[src/rtl/password_entry.sv]
// Keypad digit-entry buffer: collects up to four decimal digits with backspace/clear/enter,
// then freezes the submitted code for a hold window while the comparator samples it.
module password_entry #(
  parameter int unsigned TIMEOUT_CYCLES = 1000,
  parameter int unsigned HOLD_CYCLES    = 16,
  parameter logic [3:0]  EMPTY_DIGIT    = 4'hF
) (
  input  logic       clk,
  input  logic       rst,
  input  logic       key_valid,
  input  logic [3:0] key_code,
  output logic [3:0] pass_buf0,
  output logic [3:0] pass_buf1,
  output logic [3:0] pass_buf2,
  output logic [3:0] pass_buf3,
  output logic [2:0] digit_count,
  output logic       entry_done,
  output logic       entry_err,
  output logic       timeout,
  output logic       busy
);

  localparam int TMR_W  = (TIMEOUT_CYCLES > 1) ? $clog2(TIMEOUT_CYCLES) : 1;
  localparam int HOLD_W = (HOLD_CYCLES > 1) ? $clog2(HOLD_CYCLES) : 1;
  // Timers count down to zero; loading N-1 gives exactly N cycles until expiry.
  localparam logic [TMR_W-1:0]  TMR_LOAD  = TMR_W'(TIMEOUT_CYCLES - 1);
  localparam logic [HOLD_W-1:0] HOLD_LOAD = HOLD_W'(HOLD_CYCLES - 1);

  typedef enum logic [1:0] {S_IDLE, S_ENTRY, S_HOLD} state_t;

  state_t            state_q, state_d;
  logic [3:0]        buf_q [4];
  logic [3:0]        buf_d [4];
  logic [2:0]        cnt_q, cnt_d;
  logic [2:0]        cnt_m1;
  logic              done_q, done_d;
  logic              err_q, err_d;
  logic              tout_q, tout_d;
  logic              busy_q, busy_d;
  logic [TMR_W-1:0]  tmr_q, tmr_d;
  logic [HOLD_W-1:0] hold_q, hold_d;

  logic key_digit, key_bksp, key_enter, key_clear;

  assign key_digit = key_valid && (key_code <= 4'h9);
  assign key_bksp  = key_valid && (key_code == 4'hA);
  assign key_enter = key_valid && (key_code == 4'hB);
  assign key_clear = key_valid && (key_code == 4'hC);
  assign cnt_m1    = cnt_q - 3'd1;

  always_comb begin
    state_d = state_q;
    buf_d   = buf_q;
    cnt_d   = cnt_q;
    done_d  = 1'b0;
    err_d   = 1'b0;
    tout_d  = 1'b0;
    busy_d  = busy_q;
    tmr_d   = tmr_q;
    hold_d  = hold_q;

    case (state_q)
      S_IDLE, S_ENTRY: begin
        if (key_digit) begin
          if (cnt_q < 3'd4) begin
            buf_d[cnt_q[1:0]] = key_code;
            cnt_d             = cnt_q + 3'd1;
          end
          state_d = S_ENTRY;
          tmr_d   = TMR_LOAD;
        end else if (key_bksp) begin
          if (cnt_q != 3'd0) begin
            buf_d[cnt_m1[1:0]] = EMPTY_DIGIT;
            cnt_d              = cnt_m1;
            tmr_d              = TMR_LOAD;
            if (cnt_m1 == 3'd0) begin
              state_d = S_IDLE;
              tmr_d   = '0;
            end
          end
        end else if (key_enter) begin
          if (cnt_q == 3'd4) begin
            done_d  = 1'b1;
            busy_d  = 1'b1;
            hold_d  = HOLD_LOAD;
            tmr_d   = '0;
            state_d = S_HOLD;
          end else begin
            err_d = 1'b1;
            // A short enter counts as activity only once a partial code exists.
            if (state_q == S_ENTRY) tmr_d = TMR_LOAD;
          end
        end else if (key_clear) begin
          for (int i = 0; i < 4; i++) buf_d[i] = EMPTY_DIGIT;
          cnt_d   = 3'd0;
          tmr_d   = '0;
          state_d = S_IDLE;
        end else if (state_q == S_ENTRY) begin
          if (tmr_q == '0) begin
            for (int i = 0; i < 4; i++) buf_d[i] = EMPTY_DIGIT;
            cnt_d   = 3'd0;
            tout_d  = 1'b1;
            state_d = S_IDLE;
          end else begin
            tmr_d = tmr_q - TMR_W'(1);
          end
        end
      end
      S_HOLD: begin
        if (hold_q == '0) begin
          for (int i = 0; i < 4; i++) buf_d[i] = EMPTY_DIGIT;
          cnt_d   = 3'd0;
          busy_d  = 1'b0;
          state_d = S_IDLE;
        end else begin
          hold_d = hold_q - HOLD_W'(1);
        end
      end
      default: state_d = S_IDLE;
    endcase
  end

  always_ff @(posedge clk or posedge rst) begin
    if (rst) begin
      state_q <= S_IDLE;
      for (int i = 0; i < 4; i++) buf_q[i] <= EMPTY_DIGIT;
      cnt_q   <= 3'd0;
      done_q  <= 1'b0;
      err_q   <= 1'b0;
      tout_q  <= 1'b0;
      busy_q  <= 1'b0;
      tmr_q   <= '0;
      hold_q  <= '0;
    end else begin
      state_q <= state_d;
      for (int i = 0; i < 4; i++) buf_q[i] <= buf_d[i];
      cnt_q   <= cnt_d;
      done_q  <= done_d;
      err_q   <= err_d;
      tout_q  <= tout_d;
      busy_q  <= busy_d;
      tmr_q   <= tmr_d;
      hold_q  <= hold_d;
    end
  end

  assign pass_buf0   = buf_q[0];
  assign pass_buf1   = buf_q[1];
  assign pass_buf2   = buf_q[2];
  assign pass_buf3   = buf_q[3];
  assign digit_count = cnt_q;
  assign entry_done  = done_q;
  assign entry_err   = err_q;
  assign timeout     = tout_q;
  assign busy        = busy_q;

endmodule

[config.mk]
export PLATFORM = ihp-sg13g2
export DESIGN_NAME = password_entry
export DESIGN_NICKNAME = d
export VERILOG_FILES = /design/src/rtl/password_entry.sv
export SDC_FILE = /design/constraint.sdc
export NUM_CORES = 1
export LEC_CHECK = 0
export BUFFER_PORTS_ARGS = -buffer_cell sg13g2_buf_4
export CORE_ASPECT_RATIO = 0.6
export CORE_MARGIN = 18
export CORE_UTILIZATION = 63
export DETAILED_ROUTE_END_ITERATION = 16
export PLACE_DENSITY = 0.91
export SYNTH_ARGS = -nofsm -noshare
export SYNTH_HDL_FRONTEND = slang
export SYNTH_SLANG_ARGS = --single-unit
[constraint.sdc]
create_clock -name clk -period 2.5 [get_ports clk]
set_input_delay 0.5 -clock clk [delete_from_list [all_inputs] [get_ports clk]]
set_output_delay 0.5 -clock clk [all_outputs]
set_load 0.05 [all_outputs]
Word-level counts from Yosys, hierarchy flattened:

Index checks and enable logic that the tools add are counted.

* bits of input ports: 7
* output and inout bits: 23
* register bits after elaboration: 39

* add/subtract/negate cells: 4
* magnitude comparators: 6
* reductions and logical operators: 19
* muxes and demuxes: 75
* eq/ne operators: 24
* bitwise gates (word level): 3

Operators by type and width (number)
* 16-bit 2-to-1 mux: 9
* 10-bit 2-to-1 mux: 10
* 16-bit case mux with 2 select lines: 1
* 4-bit 2-to-1 mux: 7
* 3-bit 2-to-1 mux: 9
* 1-bit 2-to-1 mux: 22
* 2-bit 2-to-1 mux: 10
* 5-bit != test, second input constant: 4
* 6-bit AND reduction: 3
* 16-bit bitwise mux: 1
* 4-bit demux with 2-bit select: 2
* 16-bit bitwise OR: 1
* 4-bit == test, second input constant: 3
* 2-bit != test, second input constant: 6
* 4-bit != test, second input constant: 3
* 6-bit != test, second input constant: 2
* 10-bit zero test: 1
* 10-bit by 1-bit subtractor with 10-bit output, second input constant: 1
* 4-bit case mux with 2 select lines: 1
* 7-bit AND reduction: 1
* 3-bit >= comparator, second input constant: 2
* 1-bit logical AND: 6
* 3-bit by 1-bit less-than comparator with 1-bit output, second input constant: 2
* 2-bit inverter with 3-bit output: 2
* other kinds (22): 22

Logic depth before layout (Yosys ltp):

Gate-level depths: netlist of the first run.

* depth after elaboration: 11
* mapped depth: 9
* mapped depth without buffers: 6

Worst setup path before layout of the first run:

Ideal clock, no wire load.

* path kind: input -> register
* start point: input key_code[1]
* end point: register cnt_q[0], in the netlist digit_count[0]
* setup slack: 941 ps
* required time: 2378 ps
* stages on the path: 9
* arrival time: 1437 ps
* path through: buf_4 > nand2b_2 > nor4_2 > a221oi_1 > buf_4 > or2_1 > buf_2 > nand2_2 > mux2_1

* longest elaborated chain between the ends: 7
* elaborated cells between the ends (all ways): 19
* those cells by class: 1 x order compare; 8 x eq/ne; 5 x mux; 5 x reduce/logical

Ends and longest elaborated chain
* start: declaration: RTL line 11 `input logic [3:0] key_code,`
* 4-bit == test: RTL line 48 `assign key_clear = key_valid && (key_code == 4'hC);`
* 1-bit logical AND: RTL line 48
* 3-bit 2-to-1 mux: RTL line 93 `end else if (key_clear) begin`
* 3-bit 2-to-1 mux: RTL line 81 `end else if (key_enter) begin`
* 3-bit 2-to-1 mux: RTL line 71 `end else if (key_bksp) begin`
* 3-bit 2-to-1 mux: RTL line 64 `if (key_digit) begin`
* 3-bit case mux with 2 select lines: RTL line 62 `case (state_q)`
* end signal: assignment: RTL line 137 `cnt_q <= cnt_d;`
* end: declaration: RTL line 34 `logic [2:0] cnt_q, cnt_d;`

Several ways; a longest one is shown, not always the timed one. The select of a mux whose other input is x is not followed.
A chain may end at the register's enable or synchronous reset.

Worst setup path in the final report of the first run:

* start point: input key_valid
* end point: register tmr_q[0]

* longest elaborated chain between the ends: 5
* elaborated cells between the ends (all ways): 13
* those cells by class: 3 x eq/ne; 4 x mux; 6 x reduce/logical

Ends and longest elaborated chain
* start: declaration: RTL line 10 `input logic key_valid,`
* 1-bit logical AND: RTL line 48
* 10-bit 2-to-1 mux: RTL line 93
* 10-bit 2-to-1 mux: RTL line 81
* 10-bit 2-to-1 mux: RTL line 71
* 10-bit 2-to-1 mux: RTL line 64
* end signal: assignment: RTL line 142 `tmr_q <= tmr_d;`
* end: declaration: RTL line 40 `logic [TMR_W-1:0] tmr_q, tmr_d;`

Several ways; a longest one is shown, not always the timed one.

==> out/results.tsv, run 1 <==
metric	value	unit
WP buf/inv	4	
HP Class	flip-flop to flip-flop	
clock buffer depth	2	
GP Congestion	0.5230	
Slew Limit Fails	0	
Clock Skew	0.007659	ns
placed cell areas	4589	sq um
Pint	1.405	mW
GRT busiest layer	Metal2	
filler-free cell count of the finished design	327	
Metal3 GRT Util	14.66	%
Post-Syn Nets	290	
DRC	0	
drt wl/cell	23.70	um
n_diodes	0	
Clock Sinks	39	
final setup TNS	0	ns
Rel. slew slack	82.72	%
data arrival time of the critical path	2.02	ns
Final #Nets	335	
kind of cell adding the most delay to the critical path	buffers and inverters	
register bit total from synthesis	39	
antenna violations before repair	0	
CTS resizes	0	
Yosys warnings	1	
CP required	2.61	ns
grt Metal4 use	0	%
share of layout cells above drive strength 1	13.46	%
CP startpoint kind	input pin	
Logic pwr share	31.1	%
Sequential Power Share	55.7	%
worst-path cell chain	buf_4 > buf_1 > nand2_1 > nor4_2 > a21oi_1 > o21ai_1 > buf_1 > buf_1 > mux2_1	
fill cell count	303	
CP max FO	7	
overall power	1.995	mW
Sw Share	29.55	%
CP Class	input pin to flip-flop	
Die H	99.30	um
Layout area overhead	12.29	%
part of the cycle the worst path needs	76.29	%
top cell type's share of synthesized area	45.41	%
cell count after synthesis	283	
f_max	524.3	MHz
H-tree levels	3	
Antenna Nets Post-Route	0	
pins over their fanout limit	0	
largest cells by area after synthesis	dfrbpq_1, o21ai_1, nor2_1	
Port Buffer Count	29	
GRT Util Overall	7.803	%
maximum VDD drop	4528	uV
CTS Buf Count	9	
TritonCTS clock tree	built	
Post-synth top cells	dfrbpq_1, nor2_1, o21ai_1	
delay of the slowest critical-path stage	0.25	ns
first-pass GRT wire length	12.48	mm
slowest CP cell	a21oi_1	
P_sw	0.5895	mW
number of max-cap violations	0	
vias in the first global route	2126	
vias per cell	6.541	
Metal2 Use GR	16.75	%
number of DRC markers in iteration 0	169	
CTS root buf	buf_4	
Core Box Area	6358	sq um
Remaining Overflow, GRT	0	
Clock power frac	13.2	%
post-layout minimum cycle time	1.907	ns
Clock transition at path regs	0.04	ns
register area share after synthesis	45.41	%
Final Cell Area	4725	sq um
ys flop type	dfrbpq_1	
Post CTS Setup Buffer Count	0	
Tightest Pin Transition	0.4333	ns
Setup-failing EPs final	0	
syn avg cell area	14.87	sq um
CP dominant cell by count	buf_1	
PD cells	422.2	nW/um^2
Synth cell types	34	
largest net degree at the start of global routing	9	
Yosys top cell by area	dfrbpq_1	
status	finished, final reports clean	
Pre-Repair DR Iteration Count	4	
leakage power total	127.3	nW
crit end category	flip-flop	
Top-Level Pins	30	
# Taps	0	
final hold viol count	0	
Hold-fix buffers, CTS	0	
Die X	141.5	um
count leader, synth	dfrbpq_1	
Initial Utilization	66.18	%
Mapped Area	4208	sq um
Worst-Skew Late Latency	0.22	ns
dpl cells	317	
Detailed Place HPWL	6.222	mm
number of cell rows	16	
fin util	74.32	%
final WL	7.750	mm
RSZ-0062 raised after global routing	false	
via count	2139	
die area	14050	sq um
power by group through the flow:
stage | Clock (mW) | Sequential, mW | Combinational, mW
global placement | 0 | 1.12 | 0.606
global route | 0.293 | 1.12 | 0.667
finish | 0.264 | 1.11 | 0.620
floorplan | 0 | 1.14 | 0.400
CTS | 0.270 | 1.11 | 0.621
detailed placement | 0 | 1.12 | 0.617
final timing paths:
kind / to / cells past startpoint / slack [ns] / start
max: tmr_q[0] / 9 / 0.59 / key_valid
min: pass_buf1[3] / 1 / 0.31 / pass_buf1[3]
max reg2reg: pass_buf3[3] / 7 / 0.83 / digit_count[2]
max in group asynchronous: pass_buf0[3] / 5 / 1.31 / rst
min in group asynchronous: entry_done / 2 / 0.56 / rst
min reg2reg: pass_buf1[3] / 1 / 0.31 / pass_buf1[3]
kinds of logic (layout without fill, tap and decap cells):
family | count (synthesis) | in the layout | share of synthesized area (%)
simple gates | 115 | 115 | 24.28
compound gates | 79 | 79 | 19.05
buf+inv | 42 | 86 | 8.064
flops | 39 | 39 | 45.41
mux | 5 | 5 | 2.156
xor+xnor | 3 | 3 | 1.035
flip-flops by register name, indices dropped and copies added, names as in the netlist, 2 cells and up:
name / cells
pass_buf0: 4
tmr_q: 10
pass_buf1: 4
hold_q: 4
pass_buf3: 4
pass_buf2: 4
digit_count: 3
state_q: 2
placed cells by master (no fill, tap or decap):
cell,netlist,final
nor4_1,2,2
buf_4,4,39
nand3_1,13,13
a21o_1,17,17
and2_1,7,7
a22oi_1,7,7
nand4_1,9,9
nand2b_1,3,3
and4_1,1,1
inv_1,27,28
nor2_2,1,1
or2_1,5,5
a21oi_1,21,21
nor2_1,36,36
dfrbpq_1,39,39
nor2b_1,3,3
and3_1,1,1
nand3b_1,2,2
buf_1,5,19
or4_1,2,2
nand2_2,1,1
nor2b_2,1,1
nand2_1,18,18
xor2_1,1,1
nand2b_2,1,1
mux2_1,5,5
or3_1,1,1
a221oi_1,2,2
xnor2_1,2,2
o21ai_1,32,32
nor4_2,1,1
nor3_1,7,7
routing by layer:
layer	part of all wire [%]	vias up	routed length, um
Metal1	-	1090	-
Metal2	44	969	3440
Metal3	52	73	4007
Metal4	2.9	7	225
Metal5	0.99	-	77
stage by stage:
stage / hold slack (ns) / setup WS, ns
after detailed placement: 0.3016 / 0.4278
after CTS: 0.3129 / 0.6607
after global routing: 0.3169 / 0.4997
final: 0.3105 / 0.5929
after global placement: 0.3001 / 0.5616
after floorplan: 0.2782 / 0.9406
final cells by class:
type	instances	area [sq um]	share of cell area, %
Multi-Input combinational cell	202	1958	41.44
Sequential cell	39	1911	40.44
Timing Repair Buffer	49	573.4	12.14
Inverter	27	147.0	3.111
Clock buffer	9	130.6	2.765
Clock inverter	1	5.443	0.1152
worst reg2reg max path, stage by stage (launching register included):
cell and delay (ns):
dfrbpq_1 0.22, buf_1 0.15, nand2b_1 0.08, nand3_1 0.09, a221oi_1 0.38, or2_1 0.24
nand3_1 0.22, a21o_1 0.18
No activity file was read; power rests on OpenSTA's default activity.
==> run 2, diff against run 1 <==
ABC_AREA = 1   (was unset)
CORE_UTILIZATION = 59   (was 63)
PLACE_DENSITY = 0.86   (was 0.91)
clock period = 1.85 ns   (was 2.5 ns; I/O delays follow)
==> out/results.tsv, run 2 <==
metric	value	unit	change
CP max FO	7		unchanged
cell count after synthesis	335		+18%
Mapped Area	4351	sq um	+3.4%
final hold slack	0.3055	ns	-0.005050 ns
data arrival time of the critical path	1.73	ns	-0.29 ns
number of cell rows	17		+1
PD cells	518.8	nW/um^2	+23%
Detailed Place HPWL	7.094	mm	+14%
DRC	0		unchanged
die area	15060	sq um	+7.2%
pins over their fanout limit	0		unchanged
Port Buffer Count	29		unchanged
clock buffer depth	2		unchanged
post-layout minimum cycle time	1.625	ns	
Setup-failing EPs final	0		unchanged
part of the cycle the worst path needs	87.81	%	
Top reg by flops	tmr_q		
count leader, synth	nand2_1		
Yosys warnings	1		unchanged
Slew Limit Fails	0		unchanged
CTS resizes	0		unchanged
Die H	102.5	um	+3.2%
Worst-Skew Late Latency	0.23	ns	about the same
first-pass GRT wire length	14.52	mm	+16%
vias in the first global route	2479		+17%
Rel. slew slack	90.29	%	+7.6 points
Pre-Repair DR Iteration Count	4		unchanged
number of flip-flops under the largest register name	10		unchanged
Remaining Overflow, GRT	0		unchanged
Tightest Pin Transition	0.2434	ns	-0.1899 ns
TritonCTS clock tree	built		
number of DRC markers in iteration 0	191		+13%
status	finished, final reports clean		
Post-Syn Nets	342		+18%
Clock transition at path regs	0.05	ns	about the same
Synth cell types	26		-24%
top cell type's share of synthesized area	43.91	%	-1.5 points
ys flop type	dfrbpq_1		
Die X	146.9	um	+3.8%
CTS root buf	buf_4		
Final #Nets	411		+23%
Antenna Nets Post-Route	0		unchanged
register area share after synthesis	43.91	%	-1.5 points
Layout area overhead	17.47	%	
CP required	1.95	ns	-0.66 ns
final WL	8.770	mm	+13%
largest net degree at the start of global routing	9		unchanged
Clock Skew	0.009102	ns	+0.001443 ns
f_max	615.6	MHz	
largest cells by area after synthesis	dfrbpq_1, nand2_1, nand3_1		
HP Class	flip-flop to flip-flop		
Hold-fix buffers, CTS	0		unchanged
final hold viol count	0		unchanged
number of max-cap violations	0		unchanged
share of layout cells above drive strength 1	12.16	%	-1.3 points
maximum VDD drop	8369	uV	+85%
crit end category	flip-flop		
RSZ-0062 raised after global routing	false		
H-tree levels	3		unchanged
register bit total from synthesis	39		unchanged
Clock Sinks	39		unchanged
Post-synth top cells	nand2_1, inv_1, dfrbpq_1		
leakage power total	149.8	nW	+18%
drt wl/cell	21.76	um	-8.2%
commonest non-fill, non-tap cell in the layout	nand2_1		
final setup TNS	0	ns	unchanged
most frequent cells in the layout	nand2_1, inv_1, dfrbpq_1, buf_4, nand3_1		
vias per cell	6.072		-7.2%
via count	2447		+14%
# Taps	0		unchanged
CTS Buf Count	9		unchanged
Post CTS Setup Buffer Count	0		unchanged
GP Congestion	0.4889		-6.5%
GRT Util Overall	8.446	%	+0.64 points
antenna violations before repair	0		unchanged
n_diodes	0		unchanged
Core Box Area	7094	sq um	+12%
Yosys top cell by area	dfrbpq_1		
CP Class	flip-flop to flip-flop		
syn avg cell area	12.99	sq um	-13%
Top-Level Pins	30		unchanged
CP startpoint kind	flip-flop		
Initial Utilization	61.33	%	-4.9 points
## run 2: cell types whose count changed after synthesis, sizes merged, moves of 6 or more
cell,before,now
nand4,9,19
nand2,19,81
nand3,13,35
nor2,37,27
inv,27,51
buf,15,6
o21ai,32,20
a21o,17,6
and2,7,1
## run 2: final cells by class
| cell class | count | area (sq um) |
|---|---|---|
| Sequential cell | 39 | 1911 |
| Timing Repair Buffer | 64 | 687.7 |
| Multi-Input combinational cell | 239 | 2099 |
| Inverter | 51 | 277.6 |
| Clock buffer | 9 | 130.6 |
| Fill cell | 368 | 1983 |
| Clock inverter | 1 | 5.443 |
## run 2: final timing paths
| check | startpoint | to | slack, ns | cells after the start |
|---|---|---|---|---|
| max | digit_count[1] | tmr_q[2] | 0.23 | 12 |
| min | pass_buf3[0] | pass_buf3[0] | 0.31 | 2 |
| max reg2reg | digit_count[1] | tmr_q[2] | 0.23 | 12 |
| min reg2reg | pass_buf3[0] | pass_buf3[0] | 0.31 | 2 |
| max in group asynchronous | rst | timeout | 0.96 | 4 |
| min in group asynchronous | rst | pass_buf1[1] | 0.48 | 2 |
## run 2: worst max-delay path, stage by stage (launching register included)
cell and delay (ns):
dfrbpq_1 0.23, nor2_1 0.23, inv_1 0.18, nor2_1 0.11, nor2_1 0.09, nand2_1 0.04
nand3_1 0.08, nor2_1 0.08, nand2_1 0.09, inv_1 0.06, buf_1 0.15, nor2_1 0.08
a21oi_1 0.07
## run 2: stage by stage
stage / power (mW) / cells / area [sq um] / utilization (%) / setup slack, ns
after global routing: 2.787 / 403 / 5111 / 72.05 / 0.06825
after detailed placement: 2.292 / 393 / 4975 / 70.13 / 0.09082
final: 2.652 / 403 / 5111 / 72.05 / 0.2254
after floorplan: 2.014 / 335 / 4351 / - / 0.3594
after global placement: 2.269 / 393 / 4975 / 70.13 / 0.1958
after CTS: 2.659 / 403 / 5111 / 72.05 / 0.2815
## run 2: metal layers
metal,wire (um),up-vias,share of wire [%],GRT usage [%]
Metal5,31,-,0.35,0.07109
Metal4,384,4,4.4,0.1237
Metal3,4344,80,50,14.68
Metal2,4010,1085,46,19.45
Metal1,-,1278,-,-
## run 2: logic make-up (layout without fill, tap and decap cells)
| group | count (synthesis) | count (layout) | share of synthesized area, % |
|---|---|---|---|
| xor+xnor | 4 | 4 | 1.334 |
| simple gates | 188 | 188 | 36.53 |
| compound gates | 47 | 47 | 10.38 |
| buf+inv | 57 | 125 | 7.840 |
| flops | 39 | 39 | 43.91 |
## run 2: report_power, final
part	internal, mW	switching, mW	total [mW]
clock	0.180	0.188	0.367
combinational	0.292	0.500	0.791
sequential	1.38	0.109	1.49
total	1.85	0.797	2.65
==> run 3, diff against run 2 <==
CORE_ASPECT_RATIO = unset   (was 0.6)
==> out/results.tsv, run 3 (synthesis gave the netlist of run 2 again) <==
metric	value	unit	change
status	finished, final reports clean		
delay of the slowest critical-path stage	0.33	ns	+0.10 ns
Worst-Skew Late Latency	0.22	ns	about the same
Rel. slew slack	84.88	%	-5.4 points
Clock Skew	0.003890	ns	-0.005213 ns
leakage power total	150.3	nW	+0.33%
DRC	0		unchanged
largest net degree at the start of global routing	9		unchanged
Setup-failing EPs final	0		unchanged
Critical Path Sink	pass_buf2[2]		
pins over their fanout limit	0		unchanged
post-layout minimum cycle time	1.570	ns	-0.05432 ns
Post CTS Setup Buffer Count	0		unchanged
number of flip-flops under the largest register name	10		unchanged
CTS resizes	0		unchanged
Pre-Repair DR Iteration Count	4		unchanged
Die X	121.9	um	-17%
die area	14850	sq um	-1.3%
Core Box Area	7105	sq um	+0.15%
Setup WS pre-CTS	0.07286	ns	-0.01796 ns
data arrival time of the critical path	1.67	ns	-0.06 ns
maximum VDD drop	5736	uV	-31%
Slew Limit Fails	0		unchanged
worst setup margin	0.2798	ns	+0.05432 ns
FF/Latch Area	1911	sq um	unchanged
final hold viol count	0		unchanged
CTS root buf	buf_4		
number of cell rows	22		+5
CP required	1.95	ns	about the same
most frequent cells in the layout	nand2_1, inv_1, dfrbpq_1		
Tightest Pin Transition	0.3792	ns	+0.1358 ns
Port Buffer Count	29		unchanged
Die H	121.9	um	+19%
vias in the first global route	2340		-5.6%
fill cell count	356		-3.3%
CP Class	input pin to flip-flop		
Final Cell Area	5126	sq um	+0.28%
Reg2Reg Setup Slack	0.31	ns	+0.08 ns
Crit Reg-Reg Endpoint	pass_buf0[1]		
final setup TNS	0	ns	unchanged
GP Congestion	0.4669		-4.5%
final WL	8.236	mm	-6.1%
vias per cell	5.940		-2.2%
drt wl/cell	20.54	um	-5.6%
clock buffer depth	2		unchanged
kind of cell adding the most delay to the critical path	simple AND/OR/NAND/NOR gates		
share of layout cells above drive strength 1	12.97	%	+0.81 points
# Taps	0		unchanged
GRT Util Overall	8.188	%	-0.26 points
via count	2382		-2.7%
crit end category	flip-flop		
HP Class	flip-flop to flip-flop		
Layout area overhead	17.81	%	
Detailed Place HPWL	6.643	mm	-6.4%
n_diodes	0		unchanged
first-pass GRT wire length	13.69	mm	-5.7%
Initial Utilization	61.24	%	-0.094 points
f_max	636.8	MHz	+3.5%
H-tree levels	3		unchanged
Worst Setup SP	key_code[1]		
CTS Buf Count	9		unchanged
TritonCTS clock tree	built		
CP startpoint kind	input pin		
WP buf/inv	4		+1
slowest CP cell	o21ai_1		
Crit Reg-Reg Startpoint	tmr_q[0]		
CP max FO	7		unchanged
R2R depth	11		-1
antenna violations before repair	0		unchanged
PD cells	514.0	nW/um^2	-0.92%
Top reg by flops	tmr_q		
part of the cycle the worst path needs	84.88	%	-2.9 points
Final #Nets	409		-0.49%
Top-Level Pins	30		unchanged
RSZ-0062 raised after global routing	false		
Clock transition at path regs	0.04	ns	about the same
Remaining Overflow, GRT	0		unchanged
Clock Sinks	39		unchanged
commonest non-fill, non-tap cell in the layout	nand2_1		
number of DRC markers in iteration 0	153		-20%
placed cell areas	4990	sq um	+0.29%
Hold-fix buffers, CTS	0		unchanged
worst-path cell chain	buf_4 > inv_1 > nor3_1 > nand2_1 > inv_1 > nand3_1 > nand3_1 > o21ai_1 > buf_1 > nand3_1 > nand2_1 > nand2_1		
instance count on the critical path	12		unchanged
combined area of the multi-input logic cells	2099	sq um	unchanged
number of max-cap violations	0		unchanged
Antenna Nets Post-Route	0		unchanged
-- run 3: worst min path at each step --
stage / startpoint / end / slack, ns / depth (start not counted)
floorplan: hold_q[3] / hold_q[3] / 0.27 / 2
global placement: hold_q[3] / hold_q[3] / 0.28 / 2
detailed placement: pass_buf3[3] / pass_buf3[3] / 0.30 / 2
CTS: pass_buf3[3] / pass_buf3[3] / 0.31 / 2
global route: pass_buf0[3] / pass_buf0[3] / 0.32 / 2
finish: pass_buf3[3] / pass_buf3[3] / 0.30 / 2
-- run 3: area by class of cell --
class / instances / area share [%]
clock inverters: 1 / 0.1062
inverters: 51 / 5.416
multi-input cells: 239 / 40.96
flip-flops and latches: 39 / 37.27
repair buffers: 62 / 13.70
clock buffers: 9 / 2.549
-- run 3: routing by layer --
| metal | routed length [um] | GRT usage [%] | part of all wire (%) |
|---|---|---|---|
| Metal2 | 4570 | 21.64 | 55 |
| Metal5 | 0 | 0 | 0 |
| Metal3 | 3335 | 12.22 | 40 |
| Metal4 | 331 | 0 | 4.0 |
-- run 3: worst register-to-register path, stage delays in order, from the launching register on --
cell and delay (ns):
dfrbpq_1 0.23, nor2_2 0.12, nand4_1 0.15, nor3_2 0.12, nand2_2 0.07, nor2_2 0.08
nand3_1 0.12, nand2_2 0.12, buf_8 0.11, nand3_1 0.17, nand2_1 0.08, nand2_1 0.06
-- run 3: report_power, final --
group | internal [mW] | switching (mW)
logic | 0.294 | 0.492
registers | 1.38 | 0.107
clock network | 0.180 | 0.178
total | 1.86 | 0.777
-- run 3: stage by stage --
step / utilization, % / instances / hold WS, ns / total power, mW
3_3_place_gp: 70.22 / 391 / 0.2831 / 2.266
3_5_place_dp: 70.22 / 391 / 0.2954 / 2.293
2_1_floorplan: - / 335 / 0.2678 / 2.014
6_report: 72.14 / 401 / 0.3030 / 2.635
5_1_grt: 72.14 / 401 / 0.3247 / 2.771
4_1_cts: 72.14 / 401 / 0.3072 / 2.650
